File: src/rtl/debounce_pkg.sv
// Shared state encoding for the per-channel debounce FSM.
package debounce_pkg;

  typedef enum logic [1:0] {
    STABLE_LO = 2'd0,
    WAIT_HI   = 2'd1,
    STABLE_HI = 2'd2,
    WAIT_LO   = 2'd3
  } state_e;

endpackage

File: src/rtl/debounce_ch.sv
// One debounce channel: synchroniser, stability counter, 4-state FSM and registered strobes.
// Optional long-press hold counter is built only when DEBOUNCE_LONGPRESS_EN is defined.
module debounce_ch
  import debounce_pkg::*;
#(
  parameter int CNT_W       = 16,
  parameter int STABLE_CNT  = 50000,
  parameter int SYNC_STAGES = 2,
  parameter int LONG_CNT    = 60000
) (
  input  logic clk_i,
  input  logic reset_i,
  input  logic raw_i,
  output logic clean_o,
  output logic rise_o,
  output logic fall_o,
  output logic long_o
);

  localparam logic [CNT_W-1:0] CNT_LAST = CNT_W'(STABLE_CNT - 1);
  localparam logic [CNT_W-1:0] CNT_ONE  = CNT_W'(1);

  if (STABLE_CNT < 2 || SYNC_STAGES < 2 || LONG_CNT < 1 ||
      (STABLE_CNT >> CNT_W) != 0 || (LONG_CNT >> CNT_W) != 0) begin : g_bad_params
    $error("debounce_ch: illegal parameter combination");
  end

  logic [SYNC_STAGES-1:0] sync_q;
  logic                   s;
  state_e                 state_q;
  logic [CNT_W-1:0]       cnt_q;
  logic                   clean_q, rise_q, fall_q;

  assign s = sync_q[SYNC_STAGES-1];

  always_ff @(posedge clk_i) begin
    if (reset_i) sync_q <= '0;
    else         sync_q <= {sync_q[SYNC_STAGES-2:0], raw_i};
  end

  always_ff @(posedge clk_i) begin
    if (reset_i) begin
      state_q <= STABLE_LO;
      cnt_q   <= '0;
      clean_q <= 1'b0;
      rise_q  <= 1'b0;
      fall_q  <= 1'b0;
    end else begin
      rise_q <= 1'b0;
      fall_q <= 1'b0;
      case (state_q)
        STABLE_LO, STABLE_HI: begin
          if (s != clean_q) begin
            state_q <= (state_q == STABLE_LO) ? WAIT_HI : WAIT_LO;
            cnt_q   <= CNT_ONE;
          end else begin
            cnt_q <= '0;
          end
        end
        WAIT_HI, WAIT_LO: begin
          // Any revert to the accepted level throws the partial count away.
          if (s == clean_q) begin
            state_q <= clean_q ? STABLE_HI : STABLE_LO;
            cnt_q   <= '0;
          end else if (cnt_q == CNT_LAST) begin
            clean_q <= s;
            rise_q  <= s;
            fall_q  <= ~s;
            state_q <= s ? STABLE_HI : STABLE_LO;
            cnt_q   <= '0;
          end else begin
            cnt_q <= cnt_q + CNT_ONE;
          end
        end
      endcase
    end
  end

  assign clean_o = clean_q;
  assign rise_o  = rise_q;
  assign fall_o  = fall_q;

`ifdef DEBOUNCE_LONGPRESS_EN
  localparam logic [CNT_W-1:0] LONG_MAX = CNT_W'(LONG_CNT);
  localparam logic [CNT_W-1:0] LONG_PRE = CNT_W'(LONG_CNT - 1);

  logic [CNT_W-1:0] hold_q;
  logic             long_q;

  // Saturation at LONG_MAX guarantees a single pulse per press.
  always_ff @(posedge clk_i) begin
    if (reset_i || !clean_q) begin
      hold_q <= '0;
      long_q <= 1'b0;
    end else begin
      if (hold_q != LONG_MAX) hold_q <= hold_q + CNT_ONE;
      long_q <= (hold_q == LONG_PRE);
    end
  end

  assign long_o = long_q;
`else
  assign long_o = 1'b0;
`endif

endmodule

File: src/rtl/debounce_multi.sv
// N-channel debouncer top: wiring only, one debounce_ch per input bit.
// LONG is live only when DEBOUNCE_LONGPRESS_EN is defined.
module debounce_multi #(
  parameter int N_CH        = 4,
  parameter int CNT_W       = 16,
  parameter int STABLE_CNT  = 50000,
  parameter int SYNC_STAGES = 2,
  parameter int LONG_CNT    = 60000
) (
  input  logic            CLK,
  input  logic            reset,
  input  logic [N_CH-1:0] RAW,
  output logic [N_CH-1:0] CLEAN,
  output logic [N_CH-1:0] RISE,
  output logic [N_CH-1:0] FALL,
  output logic [N_CH-1:0] LONG
);

  for (genvar i = 0; i < N_CH; i++) begin : g_ch
    debounce_ch #(
      .CNT_W      (CNT_W),
      .STABLE_CNT (STABLE_CNT),
      .SYNC_STAGES(SYNC_STAGES),
      .LONG_CNT   (LONG_CNT)
    ) u_ch (
      .clk_i  (CLK),
      .reset_i(reset),
      .raw_i  (RAW[i]),
      .clean_o(CLEAN[i]),
      .rise_o (RISE[i]),
      .fall_o (FALL[i]),
      .long_o (LONG[i])
    );
  end

endmodule
File: config.mk
export PLATFORM = asap7
export DESIGN_NAME = debounce_multi
export DESIGN_NICKNAME = d
export VERILOG_FILES = /design/src/rtl/debounce_pkg.sv /design/src/rtl/debounce_ch.sv /design/src/rtl/debounce_multi.sv
export SDC_FILE = /design/constraint.sdc
export NUM_CORES = 1
export LEC_CHECK = 0
export BUFFER_PORTS_ARGS = -buffer_cell BUFx2_ASAP7_75t_R
export CAP_MARGIN = 20
export CORE_MARGIN = 1
export CORE_UTILIZATION = 55
export CORNER = TC
export DETAILED_ROUTE_END_ITERATION = 12
export PLACE_DENSITY = 0.75
export SETUP_SLACK_MARGIN = 2.0
export SYNTH_ARGS = -nofsm -noshare
export SYNTH_HDL_FRONTEND = slang
export SYNTH_HIERARCHICAL = 1
export SYNTH_MINIMUM_KEEP_SIZE = 0
export SYNTH_SLANG_ARGS = --single-unit
File: constraint.sdc
# times in ps, capacitances in fF
create_clock -name CLK -period 310 [get_ports CLK]
set_input_delay 15.5 -clock CLK [delete_from_list [all_inputs] [get_ports CLK]]
set_output_delay 15.5 -clock CLK [all_outputs]
set_load 0.5 [all_outputs]
File: asap7_excerpts/config.mk
# Excerpt of asap7/config.mk
# A value set with ?= is a default, which the design's own settings replace.
export DONT_USE_CELLS          = *x1p*_ASAP7* *xp*_ASAP7*
export DONT_USE_CELLS          += SDF* ICG*
export PLACE_DENSITY ?= 0.60
export MIN_ROUTING_LAYER       ?= M2
export MIN_CLK_ROUTING_LAYER   ?= M4
export MAX_ROUTING_LAYER       ?= M7
File: asap7_excerpts/tech.lef
# Excerpt of asap7/lef/asap7_tech_1x_201209.lef
LAYER M2
  TYPE ROUTING ;
  DIRECTION HORIZONTAL ;
  WIDTH 0.018 ;
  PITCH 0.045 0.036 ;
END M2
LAYER M3
  TYPE ROUTING ;
  DIRECTION VERTICAL ;
  PITCH 0.036 ;
  WIDTH 0.018 ;
END M3
LAYER M4
  TYPE ROUTING ;
  DIRECTION HORIZONTAL ;
  PITCH 0.048 ;
  WIDTH 0.024 ;
END M4
LAYER M5
  TYPE ROUTING ;
  DIRECTION VERTICAL ;
  PITCH 0.048 ;
  WIDTH 0.024 ;
END M5
LAYER M6
  TYPE ROUTING ;
  DIRECTION HORIZONTAL ;
  PITCH 0.064 ;
  WIDTH 0.032 ;
END M6
LAYER M7
  TYPE ROUTING ;
  DIRECTION VERTICAL ;
  PITCH 0.064 ;
  WIDTH 0.032 ;
  TYPE ROUTING ;
  DIRECTION VERTICAL ;
END M7
# Excerpt of asap7/lef/asap7sc7p5t_28_R_1x_220121a.lef
SITE asap7sc7p5t
  CLASS CORE ;
  SIZE 0.054 BY 0.270 ;
END asap7sc7p5t
File: asap7_excerpts/setRC.tcl
# Excerpt of asap7/setRC.tcl
# Resistance in kohm and capacitance in fF, per um of wire. Final timing uses extracted values instead.
set_layer_rc -layer M2 -resistance 4.62311E-02 -capacitance 1.84542E-01
set_layer_rc -layer M3 -resistance 3.63251E-02 -capacitance 1.53955E-01
set_layer_rc -layer M4 -resistance 2.03083E-02 -capacitance 1.89434E-01
set_layer_rc -layer M5 -resistance 1.93005E-02 -capacitance 1.71593E-01
set_layer_rc -layer M6 -resistance 1.18619E-02 -capacitance 1.76146E-01
set_layer_rc -layer M7 -resistance 1.25311E-02 -capacitance 1.47030E-01
set_wire_rc -signal -resistance 3.23151E-02 -capacitance 1.73323E-01
set_wire_rc -clock -resistance 5.13971E-02 -capacitance 1.44549E-01
File: asap7_excerpts/cells.lib
/* An excerpt, not the whole library; the values are those that the flow read. Cells: for some kinds
   of gate, the type with the most total area after synthesis of run 1. Some cells of the worst
   setup path after layout of run 1 are included. Some of that path's arcs have their delay table,
   with only the index points near the path's slews and loads. Of an arc's conditions, only those
   that set its delay on the path are kept. Units and nominal conditions, the same in each file, are
   given once. Other cells, attributes and tables are omitted. */
/* asap7/lib/NLDM/asap7sc7p5t_INVBUF_RVT_TT_nldm_220122.lib.gz */
library (asap7sc7p5t_INVBUF_RVT_TT_nldm_211120) {
  delay_model : table_lookup;
  capacitive_load_unit (1,ff);
  leakage_power_unit : "1pW";
  time_unit : "1ps";
  voltage_unit : "1V";
  nom_temperature : 25;
  nom_voltage : 0.7;
  operating_conditions (PVT_0P7V_25C) {
    process : 1;
    temperature : 25;
    voltage : 0.7;
  }
  cell (INVx1_ASAP7_75t_R) {
    area : 0.04374;
    leakage_power () {
      value : 51.1588;
    }
    pin (Y) {
      direction : output;
      function : "!A";
    }
    pin (A) {
      direction : input;
      capacitance : 0.619928;
    }
  }
}
/* asap7/lib/NLDM/asap7sc7p5t_OA_RVT_TT_nldm_211120.lib.gz */
library (asap7sc7p5t_OA_RVT_TT_nldm_211120) {
  cell (OAI21x1_ASAP7_75t_R) {
    area : 0.11664;
    leakage_power () {
      value : 140.085;
    }
    pin (Y) {
      direction : output;
      function : "(!A1 * !A2) + (!B)";
    }
    pin (A1) {
      direction : input;
      capacitance : 1.1124;
    }
    pin (A2) {
      direction : input;
      capacitance : 0.952497;
    }
    pin (B) {
      direction : input;
      capacitance : 1.25069;
    }
  }
}
/* asap7/lib/NLDM/asap7sc7p5t_SEQ_RVT_TT_nldm_220123.lib */
library (asap7sc7p5t_SEQ_RVT_TT_nldm_220123) {
  lu_table_template (delay_template_7x7) {
    variable_1 : input_net_transition;
    variable_2 : total_output_net_capacitance;
  }
  cell (DFFHQNx1_ASAP7_75t_R) {
    area : 0.2916;
    leakage_power () {
      value : 229.737;
    }
    pin (QN) {
      direction : output;
      function : "IQN";
      timing () {
        related_pin : "CLK";
        timing_sense : non_unate;
        timing_type : rising_edge;
        cell_fall (delay_template_7x7) {
          index_1 ("40, 80");
          index_2 ("2.88, 5.76");
          values ( \
            "69.5821, 82.014", \
            "77.3232, 89.7627" \
          );
        }
      }
    }
    pin (CLK) {
      direction : input;
      capacitance : 0.474736;
    }
    pin (D) {
      direction : input;
      capacitance : 0.558822;
    }
    ff (IQN,IQNN) {
      clocked_on : "CLK";
      next_state : "!D";
    }
  }
}
/* asap7/lib/NLDM/asap7sc7p5t_SIMPLE_RVT_TT_nldm_211120.lib.gz */
library (asap7sc7p5t_SIMPLE_RVT_TT_nldm_211120) {
  lu_table_template (delay_template_7x7_x1) {
    variable_1 : input_net_transition;
    variable_2 : total_output_net_capacitance;
  }
  cell (AND2x4_ASAP7_75t_R) {
    area : 0.1458;
    pin (Y) {
      direction : output;
      function : "(A * B)";
      timing () {
        related_pin : "B";
        timing_sense : positive_unate;
        timing_type : combinational;
        cell_rise (delay_template_7x7_x1) {
          index_1 ("10, 20");
          index_2 ("2.88, 5.76");
          values ( \
            "20.1789, 23.7591", \
            "23.3771, 26.9482" \
          );
        }
      }
    }
    pin (A) {
      direction : input;
      capacitance : 1.02282;
    }
    pin (B) {
      direction : input;
      capacitance : 0.986417;
    }
  }
  cell (AND3x1_ASAP7_75t_R) {
    area : 0.08748;
    leakage_power () {
      value : 100.76;
    }
    pin (Y) {
      direction : output;
      function : "(A * B * C)";
    }
    pin (A) {
      direction : input;
      capacitance : 0.589755;
    }
    pin (B) {
      direction : input;
      capacitance : 0.553015;
    }
    pin (C) {
      direction : input;
      capacitance : 0.55229;
    }
  }
  cell (OR3x1_ASAP7_75t_R) {
    area : 0.08748;
    leakage_power () {
      value : 98.7865;
    }
    pin (Y) {
      direction : output;
      function : "(A) + (B) + (C)";
      timing () {
        related_pin : "A";
        timing_sense : positive_unate;
        timing_type : combinational;
        cell_fall (delay_template_7x7_x1) {
          index_1 ("40, 80");
          index_2 ("1.44, 2.88");
          values ( \
            "38.7962, 44.7739", \
            "47.0516, 53.1983" \
          );
        }
      }
    }
    pin (A) {
      direction : input;
      capacitance : 0.591509;
    }
    pin (B) {
      direction : input;
      capacitance : 0.553062;
    }
    pin (C) {
      direction : input;
      capacitance : 0.553348;
    }
  }
  cell (XOR2x2_ASAP7_75t_R) {
    area : 0.16038;
    pin (Y) {
      direction : output;
      function : "(A * !B) + (!A * B)";
      timing () {
        related_pin : "B";
        timing_sense : negative_unate;
        timing_type : combinational;
        when : "A";
        cell_rise (delay_template_7x7_x1) {
          index_1 ("20, 40, 80");
          index_2 ("1.44, 2.88");
          values ( \
            "37.7394, 41.5295", \
            "43.6157, 47.4716", \
            "52.0016, 55.7896" \
          );
        }
      }
    }
    pin (A) {
      direction : input;
      capacitance : 0.920837;
    }
    pin (B) {
      direction : input;
      capacitance : 0.972031;
    }
  }
}
Cells and area after synthesis of run 1, for the excerpt's cell types

Cells by type:

| library cell                  | count | area of all instances (um^2) |
|---|---|---|
| DFFHQNx1                      | 88    | 25.661 |
| OR3x1                         | 32    | 2.799 |
| INVx1                         | 58    | 2.537 |
| AND3x1                        | 28    | 2.449 |
| OAI21x1                       | 20    | 2.333 |
| XOR2x2                        | 7     | 1.123 |
| AND2x4                        | 4     | 0.583 |
| types not in the excerpt (24) | 195   | 21.141 |
| total                         | 432   | 58.626 |

Worst setup path after layout of run 1, arc by arc

Extracted parasitics: loads include the wires, and delays are computed at the effective capacitance, not at the whole load.

Kind: reg-to-reg
Clock arrival at the launching flip-flop: 67.6 ps

Arc by arc:

| library cell | arc       | transitions  | wire delay to the input (ps) | slew at the input (ps) | fanout | load capacitance (fF) | cell delay (ps) | arrival at the output (ps) |
|---|---|---|---|---|---|---|---|---|
| DFFHQNx1     | CLK to QN | rise to fall | 0.0                          | 43.4                   | 6      | 4.50                  | 77.1            | 144.6 |
| OR5x1        | E to Y    | fall to fall | 0.1                          | 47.5                   | 10     | 7.52                  | 81.8            | 226.6 |
| OR3x1        | A to Y    | fall to fall | 1.6                          | 65.6                   | 3      | 2.78                  | 49.6            | 277.8 |
| XOR2x2       | B to Y    | fall to rise | 0.2                          | 27.3                   | 1      | 1.10                  | 39.0            | 316.9 |
| AND2x4       | B to Y    | rise to rise | 0.1                          | 11.6                   | 1      | 0.64                  | 17.9            | 335.0 |

Arrival: 335.0 ps
Data required time: 365.6 ps
Slack: 30.6 ps

==> summary.txt, run 1 <==
Run status
  • Outcome: complete, no violations

Cells and area
  • Post-layout nets: 472
  • Share of cells above drive strength 1: 30.1%
  • Multi-input gate area: 28.4 um^2
  • Area growth syn-to-layout: 8.93%
  • Diode count: 0
  • Final Util: 62.3%
  • Final Instance Count excl. Fillers: 545
  • Fillers: 523
  • Register area: 25.7 um^2

STA
  • Relative slew slack: 77.2%
  • Setup violators final: 0
  • Slew Viols, Final: 0
  • Tmin final: 279 ps
  • Fin crit share: 90.1%
  • Clock Skew: 7.90 ps
  • Fin Setup TNS: 0 ps
  • Fin. Hold Viols: 0
  • Worst-margin pin slew: 73.0 ps
  • Max Fclk: 3580 MHz
  • RSZ-0062 raised after global routing: false
  • Worst hold margin: 8.40 ps

Routing
  • Post-route ant nets: 0
  • Via count of the routed design: 3711
  • DRC: 0
  • DR pass1 iterations: 3
  • Vias per Instance: 6.81
  • Drt total wl: 875 um
  • WL/cell: 1.61 um
  • DR iter-0 viols: 138

Pwr
  • Maximum VDD drop: 5180 uV
  • Pleak: 56.5 nW
  • Pwr/cell area: 8760 mW/mm^2

Die
  • Starting Density: 57.2%
  • IO Pins: 22
  • Core box area: 102 um^2
  • DIE AREA: 152 um^2
  • Row cnt: 37
  • Die width: 12.3 um
  • Die Y: 12.3 um

Logic synthesis
  • Top post-synthesis cells by area: DFFHQNx1 44%, OR3x1 4.8%, INVx1 4.3%
  • Distinct cells, synth: 31
  • Post-synth top area cell: DFFHQNx1
  • Fraction of registers with async set/reset: 0%
  • Register area share after synthesis: 43.8%
  • Syn Area/Cell: 0.136 um^2
  • Count leader, synth: DFFHQNx1
  • Synth Instances: 432
  • Post-Syn Area: 58.6 um^2
  • FF+latch count, synth: 88
  • Share of the synthesized area in the top cell type: 43.8%
  • Synthesized net count: 438
  • Ys Warns: 36
  • Synth cell count leaders: 88 x DFFHQNx1, 58 x INVx1, 32 x OR3x1, 28 x AND3x1, 24 x OR4x1
  • Main synth FF type: DFFHQNx1

Clock network
  • Clock root buffer: BUFx2
  • Cts hold-fix bufs: 15
  • Worst-Skew Late Latency: 70 ps
  • Clock Path Buffers: 2
  • Post-cts resize count: 0
  • Worst-path clk slew: 43 ps
  • TritonCTS clock tree: done
  • Clock sinks: 88
  • Cts bufs inserted: 9
  • Post-CTS setup buffers: 0
  • Htree depth: 3

Setup path
  • Critical Path RT: 366 ps
  • CP Capture Type: register
  • Startpoint types: register
  • R2R cell count: 4
  • WS Path Type: reg2reg
  • WP data arrival: 335 ps
  • Critical path peak fanout: 10

Job
  • Max-cap violations: 0

Min path
  • Hold Path Depth: 5
  • Min-delay worst type: in2reg

Place
  • Final HPWL DP: 627 um
  • Post-Place Cells: 514
  • Port buffer count: 17
  • GPL Wtd Cong: 0.530

Global routing
  • Tot GR Track Use: 7.33%
  • Via count of the first global-routing pass: 3496
  • Grt total ovfl: 0
  • Largest net degree at the start of global routing: 17
  • Global-route wire length before repair: 1500 um
final timing paths:
path | from | end | slack, ps
max reg2reg | g_ch[3].u_ch/cnt_q[0] | g_ch[3].u_ch/cnt_q[13] | 31
min reg2reg | g_ch[0].u_ch/sync_q[0] | g_ch[0].u_ch/sync_q[1] | 44
min | RAW[2] | g_ch[2].u_ch/sync_q[0] | 8
max | g_ch[3].u_ch/cnt_q[0] | g_ch[3].u_ch/cnt_q[13] | 31
per-stage QoR:
| step | total power, mW | worst slack, ps | area (um^2) |
|---|---|---|---|
| after global placement | 0.362 | 45.4 | 61.0 |
| after detailed placement | 0.362 | 43.0 | 61.0 |
| final | 0.559 | 30.6 | 63.9 |
| after floorplan | 0.359 | 22.0 | 58.6 |
| after CTS | 0.562 | 31.9 | 63.9 |
| after global routing | 0.572 | 25.7 | 63.9 |
power by group:
part	internal [mW]	total [mW]	switching [mW]
clock	0.0878	0.210	0.122
combinational	0.00721	0.0131	0.00584
sequential	0.334	0.336	0.00195
worst max-delay path, cell delays in order (launching register included):
cell and delay (ps):
DFFHQNx1 77, OR5x1 82, OR3x1 50, XOR2x2 39
AND2x4 18
final cells by class:
cell class	instances	area share, %
clock buffer	12	2.21
clock inverter	4	0.594
inverter	58	3.97
multi-input combinational	264	44.5
sequential	88	40.2
tap	74	3.38
tie	4	0.274
timing repair buffer	41	4.89
cells by family after synthesis:
| family | Yosys count | synth area share, % |
|---|---|---|
| DFF | 88 | 43.8 |
| xor gates and xnor gates | 20 | 5.47 |
| and+or+nand+nor | 208 | 36.1 |
| other | 4 | 0.298 |
| buffers and inverters | 76 | 7.46 |
| AOI/OAI and AO/OA | 36 | 6.94 |
sequential cells by signal, summed over array words and instances, names as in the netlist:
name	count
g_ch.u_ch/fall_o	4
g_ch.u_ch/rise_o	4
g_ch.u_ch/sync_q	8
g_ch.u_ch/cnt_q	64
g_ch.u_ch/state_q	4
g_ch.u_ch/clean_o	4
cells in the final DEF, fill, tap and decap left out:
cell type and n:
AO21x1 3, OR4x1 24, OR2x2 9, BUFx3 9, BUFx10 1, AND5x2 1
NOR3x1 9, XNOR2x2 13, AND2x4 4, BUFx4f 1, TIELOx1 4, NOR2x2 1
XOR2x2 7, BUFx2 41, AND4x2 21, AND4x1 13, OR5x1 12, DFFHQNx1 88
NAND3x1 1, AND2x2 8, OR3x2 3, OA211x2 5, AND3x2 6, AND3x1 28
AND5x1 3, OA21x2 7, OR3x1 32, NAND2x1 21, BUFx24 1, INVx6 2
INVx3 2, OAI21x1 20, AOI211x1 1, INVx1 58, NOR2x1 12
routing by layer:
layer | wire length (um) | track usage [%] | up-vias
M4 | 55 | 2.25 | 16
M7 | 0 | 0 | -
M6 | 0 | 0 | 0
M2 | 385 | 17.4 | 1995
M5 | 18 | 2.10 | 0
M3 | 415 | 14.2 | 132
M1 | - | - | 1568
No activity file was read; power rests on OpenSTA's default activity.
==> inputs of run 2 (changes only) <==
Settings changed: CTS_BUF_LIST set to BUFx4_ASAP7_75t_R BUFx8_ASAP7_75t_R.
==> run 2 against run 1 <==
Against the previous run:
- clock power decreased by 8%
- utilization is 0.31 points lower
- first-iteration DRC count decreased by 30%
- sequential power about the same
- critical path type unchanged
==> summary.txt, run 2 (same netlist as run 1, synthesis figures left out) <==
Run status
  • Outcome: complete, no violations (unchanged)

Clock network
  • Worst-path clk slew: 27 ps (was 43 ps)
  • TritonCTS clock tree: done (unchanged)
  • Clock Path Buffers: 2 (unchanged)
  • Clock root buffer: BUFx4 (was BUFx2)
  • Post-cts resize count: 0 (unchanged)
  • Clock sinks: 88 (unchanged)
  • Cts bufs inserted: 9 (unchanged)
  • Worst-Skew Late Latency: 65 ps (was 70 ps)
  • Htree depth: 3 (unchanged)

Routing
  • Vias per Instance: 6.85 (was 6.81)
  • DR pass1 iterations: 3 (unchanged)
  • Via count of the routed design: 3720 (was 3711)
  • Routed wl M4: 47 um (was 55 um)
  • M2 Wirelength: 386 um (was 385 um)
  • DR iter-0 viols: 96 (was 138)
  • M3 wire length: 418 um (was 415 um)
  • Post-route ant nets: 0 (unchanged)
  • WL/cell: 1.61 um (about the same)
  • Drt total wl: 872 um (was 875 um)
  • DRC: 0 (unchanged)

Cells and area
  • Fillers: 526 (was 523)
  • Area growth syn-to-layout: 8.38% (was 8.93%)
  • Multi-input gate area: 28.4 um^2 (unchanged)
  • Post-layout nets: 470 (was 472)
  • Diode count: 0 (unchanged)
  • Max reg flops: 64 (unchanged)
  • Most flops, register: g_ch.u_ch/cnt_q (unchanged)
  • Top flop regs: g_ch.u_ch/cnt_q (64), g_ch.u_ch/sync_q (8) (unchanged)
  • Most frequent cells in the layout: 88 x DFFHQNx1, 58 x INVx1, 32 x OR3x1, 30 x BUFx2, 28 x AND3x1 (was 88 x DFFHQNx1, 58 x INVx1, 41 x BUFx2, 32 x OR3x1, 28 x AND3x1)
  • Register area: 25.7 um^2 (unchanged)
  • Share of cells above drive strength 1: 29.9% (was 30.1%)
  • Final Cell Area: 63.5 um^2 (was 63.9 um^2)
  • Commonest non-fill, non-tap cell in the layout: DFFHQNx1 (unchanged)

Min path
  • Hold Path Depth: 4 (was 5)
  • Min-delay worst type: in2reg (unchanged)

Global routing
  • Grt total ovfl: 0 (unchanged)
  • Via count of the first global-routing pass: 3470 (was 3496)
  • Largest net degree at the start of global routing: 17 (unchanged)
  • Global-route wire length before repair: 1490 um (was 1500 um)
  • Tot GR Track Use: 7.31% (was 7.33%)

STA
  • Worst-margin pin slew: 73.1 ps (was 73.0 ps)
  • Clock Skew: 4.47 ps (was 7.90 ps)
  • Fin Setup TNS: 0 ps (unchanged)
  • Slew Viols, Final: 0 (unchanged)
  • Max Fclk: 3660 MHz (was 3580 MHz)
  • Fin crit share: 88.1% (was 90.1%)
  • Fin worst setup slack: 36.9 ps (was 30.6 ps)
  • Tmin final: 273 ps (was 279 ps)
  • Relative slew slack: 77.2% (about the same)
  • Setup violators final: 0 (unchanged)
  • Fin. Hold Viols: 0 (unchanged)
  • RSZ-0062 raised after global routing: false (unchanged)

Place
  • GPL Wtd Cong: 0.530 (unchanged)
  • Port buffer count: 17 (unchanged)
  • Dpl ws: 43.0 ps (unchanged)
  • Placement-stage cell area: 61.0 um^2 (unchanged)
  • Final HPWL DP: 627 um (unchanged)

Die
  • DIE AREA: 152 um^2 (unchanged)
  • IO Pins: 22 (unchanged)
  • Die width: 12.3 um (unchanged)
  • Core box area: 102 um^2 (unchanged)
  • Starting Density: 57.2% (unchanged)
  • Row cnt: 37 (unchanged)
  • Die Y: 12.3 um (unchanged)

Setup path
  • WS Path Type: reg2reg (unchanged)
  • Critical path peak fanout: 10 (unchanged)
  • CP Capture Type: register (unchanged)
  • Reg2Reg Setup Slack: 37 ps (was 31 ps)
  • WP data arrival: 326 ps (was 335 ps)
  • Startpoint types: register (unchanged)
  • Critical Path RT: 363 ps (was 366 ps)
  • R2R cell count: 4 (unchanged)

Pwr
  • Maximum VDD drop: 3320 uV (was 5180 uV)
  • Pleak: 56.0 nW (was 56.5 nW)
  • Pwr/cell area: 8550 mW/mm^2 (was 8760 mW/mm^2)

Job
  • Max-cap violations: 0 (unchanged)
[run 2: cell count changes in the layout (fill, tap and decap cells not counted), sizes merged]
| cell | delta |
|---|---|
| INV | +2 |
| BUF | -4 |
[run 2: report_power, final]
group | total (mW) | switching [mW] | internal, mW | leakage [nW]
clock | 0.193 | 0.121 | 0.0729 | 1.93
combinational | 0.0126 | 0.00570 | 0.00689 | 34.8
sequential | 0.337 | 0.00194 | 0.335 | 19.3
total | 0.543 | 0.128 | 0.415 | 56.0
[run 2: critical path, stage by stage (launching register included)]
cell and delay, ps:
DFFHQNx1 72, OR5x1 82, OR3x1 50, XOR2x2 39, AND2x4 18
[run 2: area by class of cell]
cell class | count | area share [%]
timing repair buffer | 39 | 4.68
clock inverter | 6 | 0.826
multi-input combinational | 264 | 44.7
inverter | 58 | 3.99
tap | 74 | 3.40
tie | 4 | 0.275
clock buffer | 10 | 1.72
sequential | 88 | 40.4
[run 2: final timing paths]
kind | startpoint | to
hold reg to reg | g_ch[0].u_ch/sync_q[0] | g_ch[0].u_ch/sync_q[1]
setup / recovery | g_ch[3].u_ch/cnt_q[0] | g_ch[3].u_ch/cnt_q[13]
hold / removal | reset | g_ch[1].u_ch/state_q[0]
setup reg to reg | g_ch[3].u_ch/cnt_q[0] | g_ch[3].u_ch/cnt_q[13]
[run 2: layer usage]
layer | GRT usage, % | share of wire, % | vias to the layer above
M7 | 0 | 0 | -
M6 | 0 | 0 | 0
M5 | 2.60 | 2.3 | 0
M4 | 1.93 | 5.4 | 19
M3 | 14.1 | 48 | 123
M2 | 17.3 | 44 | 2014
M1 | - | - | 1564
[run 2: timing repair]
action,in CTS,in global routing
endpoints found under the hold margin,13,2
hold buffers,11,2
setup buffers,0,0
[run 2: per-stage QoR]
stage	utilization [%]	hold WS (ps)	power, mW	std cells
2_1_floorplan	-	11.0	0.359	432
3_3_place_gp	59.5	38.1	0.362	514
3_5_place_dp	59.5	38.2	0.362	514
4_1_cts	61.8	0.500	0.546	541
5_1_grt	62.0	2.18	0.557	543
6_report	62.0	3.14	0.543	543
==> inputs of run 3 (changes only) <==
Settings changed: BUFFER_PORTS_ARGS -buffer_cell BUFx2_ASAP7_75t_R to not set, DONT_BUFFER_PORTS set to 1, PLACE_DENSITY 0.75 to 0.73.
==> run 3 against run 2 <==
Against the previous run:
- via count down 1.9%
- final area down 1.7%
- maximum frequency down 2.1%
- cell count down 2.6%
- highest routed layer unchanged
- first-iteration DRC count up 36%
- sequential share of layout area up 0.72 points
- clock skew up 0.51 ps
- critical path type unchanged
- die area unchanged
- global-route usage down 0.11 points
- worst setup slack worse by 6.0 ps
==> summary.txt, run 3 (same netlist as run 1, synthesis figures left out) <==
Routing
  • DR iter-0 viols: 131 (was 96)
  • M3 wire length: 418 um (unchanged)
  • DR pass1 iterations: 4 (was 3)
  • Via count of the routed design: 3649 (was 3720)
  • DRC: 0 (unchanged)
  • Vias per Instance: 6.90 (was 6.85)
  • Post-route ant nets: 0 (unchanged)
  • Routed wl M4: 72 um (was 47 um)
  • WL/cell: 1.65 um (was 1.61 um)
  • Drt total wl: 874 um (was 872 um)
  • M2 Wirelength: 363 um (was 386 um)

Die
  • Starting Density: 57.2% (unchanged)
  • Core box area: 102 um^2 (unchanged)
  • DIE AREA: 152 um^2 (unchanged)
  • IO Pins: 22 (unchanged)
  • Die width: 12.3 um (unchanged)
  • Row cnt: 37 (unchanged)
  • Die Y: 12.3 um (unchanged)

STA
  • Max Fclk: 3580 MHz (was 3660 MHz)
  • Slew Viols, Final: 0 (unchanged)
  • Worst-margin pin slew: 93.9 ps (was 73.1 ps)
  • Clock Skew: 4.99 ps (was 4.47 ps)
  • Setup violators final: 0 (unchanged)
  • Fin Setup TNS: 0 ps (unchanged)
  • Tmin final: 279 ps (was 273 ps)
  • Relative slew slack: 70.6% (was 77.2%)
  • RSZ-0062 raised after global routing: false (unchanged)
  • Fin. Hold Viols: 0 (unchanged)
  • Fin crit share: 90.0% (was 88.1%)

Cells and area
  • Max reg flops: 64 (unchanged)
  • Diode count: 0 (unchanged)
  • Share of cells above drive strength 1: 27.7% (was 29.9%)
  • Area growth syn-to-layout: 6.49% (was 8.38%)
  • Post-layout nets: 457 (was 470)
  • Final Util: 60.9% (was 62.0%)
  • Top flop regs: g_ch.u_ch/cnt_q (64), g_ch.u_ch/sync_q (8) (unchanged)
  • Most frequent cells in the layout: 88 x DFFHQNx1, 58 x INVx1, 32 x OR3x1, 28 x AND3x1, 24 x OR4x1 (was 88 x DFFHQNx1, 58 x INVx1, 32 x OR3x1, 30 x BUFx2, 28 x AND3x1)
  • Most flops, register: g_ch.u_ch/cnt_q (unchanged)
  • Commonest non-fill, non-tap cell in the layout: DFFHQNx1 (unchanged)

Setup path
  • Worst path bufs/invs: 0 (unchanged)
  • CP Capture Type: register (unchanged)
  • WP data arrival: 337 ps (was 326 ps)
  • Critical path peak fanout: 7 (was 10)
  • CP peak stage delay: 72 ps (was 82 ps)
  • Startpoint types: register (unchanged)
  • Worst path top cell family by delay: compound AO/OA/AOI/OAI gates (was simple AND/OR/NAND/NOR gates)
  • Critical Path RT: 368 ps (was 363 ps)
  • Slowest CP cell: DFFHQNx1 (was OR5x1)
  • Crit-path cells: AND4x1 -> AND5x2 -> AOI211x1 -> OA211x2 (was OR5x1 -> OR3x1 -> XOR2x2 -> AND2x4)
  • WS Path Type: reg2reg (unchanged)

Pwr
  • Pwr/cell area: 8490 mW/mm^2 (was 8550 mW/mm^2)
  • Maximum VDD drop: 3230 uV (was 3320 uV)
  • Pleak: 54.2 nW (was 56.0 nW)

Clock network
  • Htree depth: 3 (unchanged)
  • Clock root buffer: BUFx4 (unchanged)
  • Worst-path clk slew: 27 ps (about the same)
  • Clock Path Buffers: 2 (unchanged)
  • Worst-Skew Late Latency: 64 ps (was 65 ps)
  • Cts bufs inserted: 9 (unchanged)
  • TritonCTS clock tree: done (unchanged)
  • Clock sinks: 88 (unchanged)

Place
  • GPL Wtd Cong: 0.542 (was 0.530)
  • Port buffer count: 0 (was 17)
  • Final HPWL DP: 621 um (was 627 um)

Run status
  • Outcome: complete, no violations (unchanged)

Global routing
  • Global-route wire length before repair: 1470 um (was 1490 um)
  • Tot GR Track Use: 7.20% (was 7.31%)
  • Via count of the first global-routing pass: 3469 (was 3470)
  • Grt total ovfl: 0 (unchanged)
  • Largest net degree at the start of global routing: 17 (unchanged)

Job
  • Max-cap violations: 0 (unchanged)

Min path
  • Min-delay worst type: in2reg (unchanged)
==> run 3: cell count changes in the layout (fill, tap and decap cells not counted), sizes merged <==
| cell | before | now |
|---|---|---|
| BUF | 49 | 36 |
| INV | 64 | 63 |
==> run 3: final cells by class <==
cell class / instances / area (um^2)
sequential: 88 / 25.7
tie: 4 / 0.175
multi-input combinational: 264 / 28.4
clock inverter: 5 / 0.408
tap: 74 / 2.16
clock buffer: 10 / 1.02
inverter: 58 / 2.54
fill: 488 / 40.1
timing repair buffer: 26 / 2.06
==> run 3: metal layers <==
layer,vias up,part of all wire [%],global-route usage [%]
M1,1537,-,-
M7,-,0,0
M3,147,48,14.4
M6,0,0,0
M4,25,8.2,2.41
M2,1940,42,16.7
M5,0,2.2,1.78
==> run 3: through the flow <==
| step | total power, mW | area [um^2] | worst slack, ps | instances | hold WS, ps |
|---|---|---|---|---|---|
| global placement | 0.359 | 59.6 | 39.4 | 495 | 12.8 |
| global route | 0.542 | 62.4 | 21.5 | 529 | 8.21 |
| CTS | 0.533 | 62.2 | 34.1 | 526 | 0.0538 |
| finish | 0.530 | 62.4 | 30.9 | 529 | 6.30 |
| detailed placement | 0.359 | 59.6 | 38.5 | 495 | 13.7 |
| floorplan | 0.359 | 58.6 | 22.0 | 432 | 11.0 |
==> run 3: repair_timing <==
action | in CTS | in global routing
resized for setup | 0 | 0
hold buffers | 16 | 3
setup buffers | 0 | 0
endpoints found under the hold margin | 28 | 3
==> run 3: worst min-delay path: cells and delay by family <==
kind / cells / cell delay, ps
buffers and inverters: 2 / 51
AND/OR/NAND/NOR: 1 / 16
==> run 3: final timing paths <==
kind | startpoint | to | slack (ps) | depth (start not counted)
setup reg to reg | g_ch[3].u_ch/cnt_q[11] | g_ch[3].u_ch/cnt_q[14] | 31 | 4
hold / removal | reset | g_ch[1].u_ch/sync_q[1] | 6 | 3
hold reg to reg | g_ch[1].u_ch/sync_q[0] | g_ch[1].u_ch/sync_q[1] | 47 | 1
setup / recovery | g_ch[3].u_ch/cnt_q[11] | g_ch[3].u_ch/cnt_q[14] | 31 | 4
==> run 3: power breakdown <==
group / internal, mW / total [mW] / switching [mW]
Clock: 0.0657 / 0.180 / 0.115
Combinational: 0.00677 / 0.0124 / 0.00562
Sequential: 0.335 / 0.337 / 0.00199
Total: 0.408 / 0.530 / 0.122
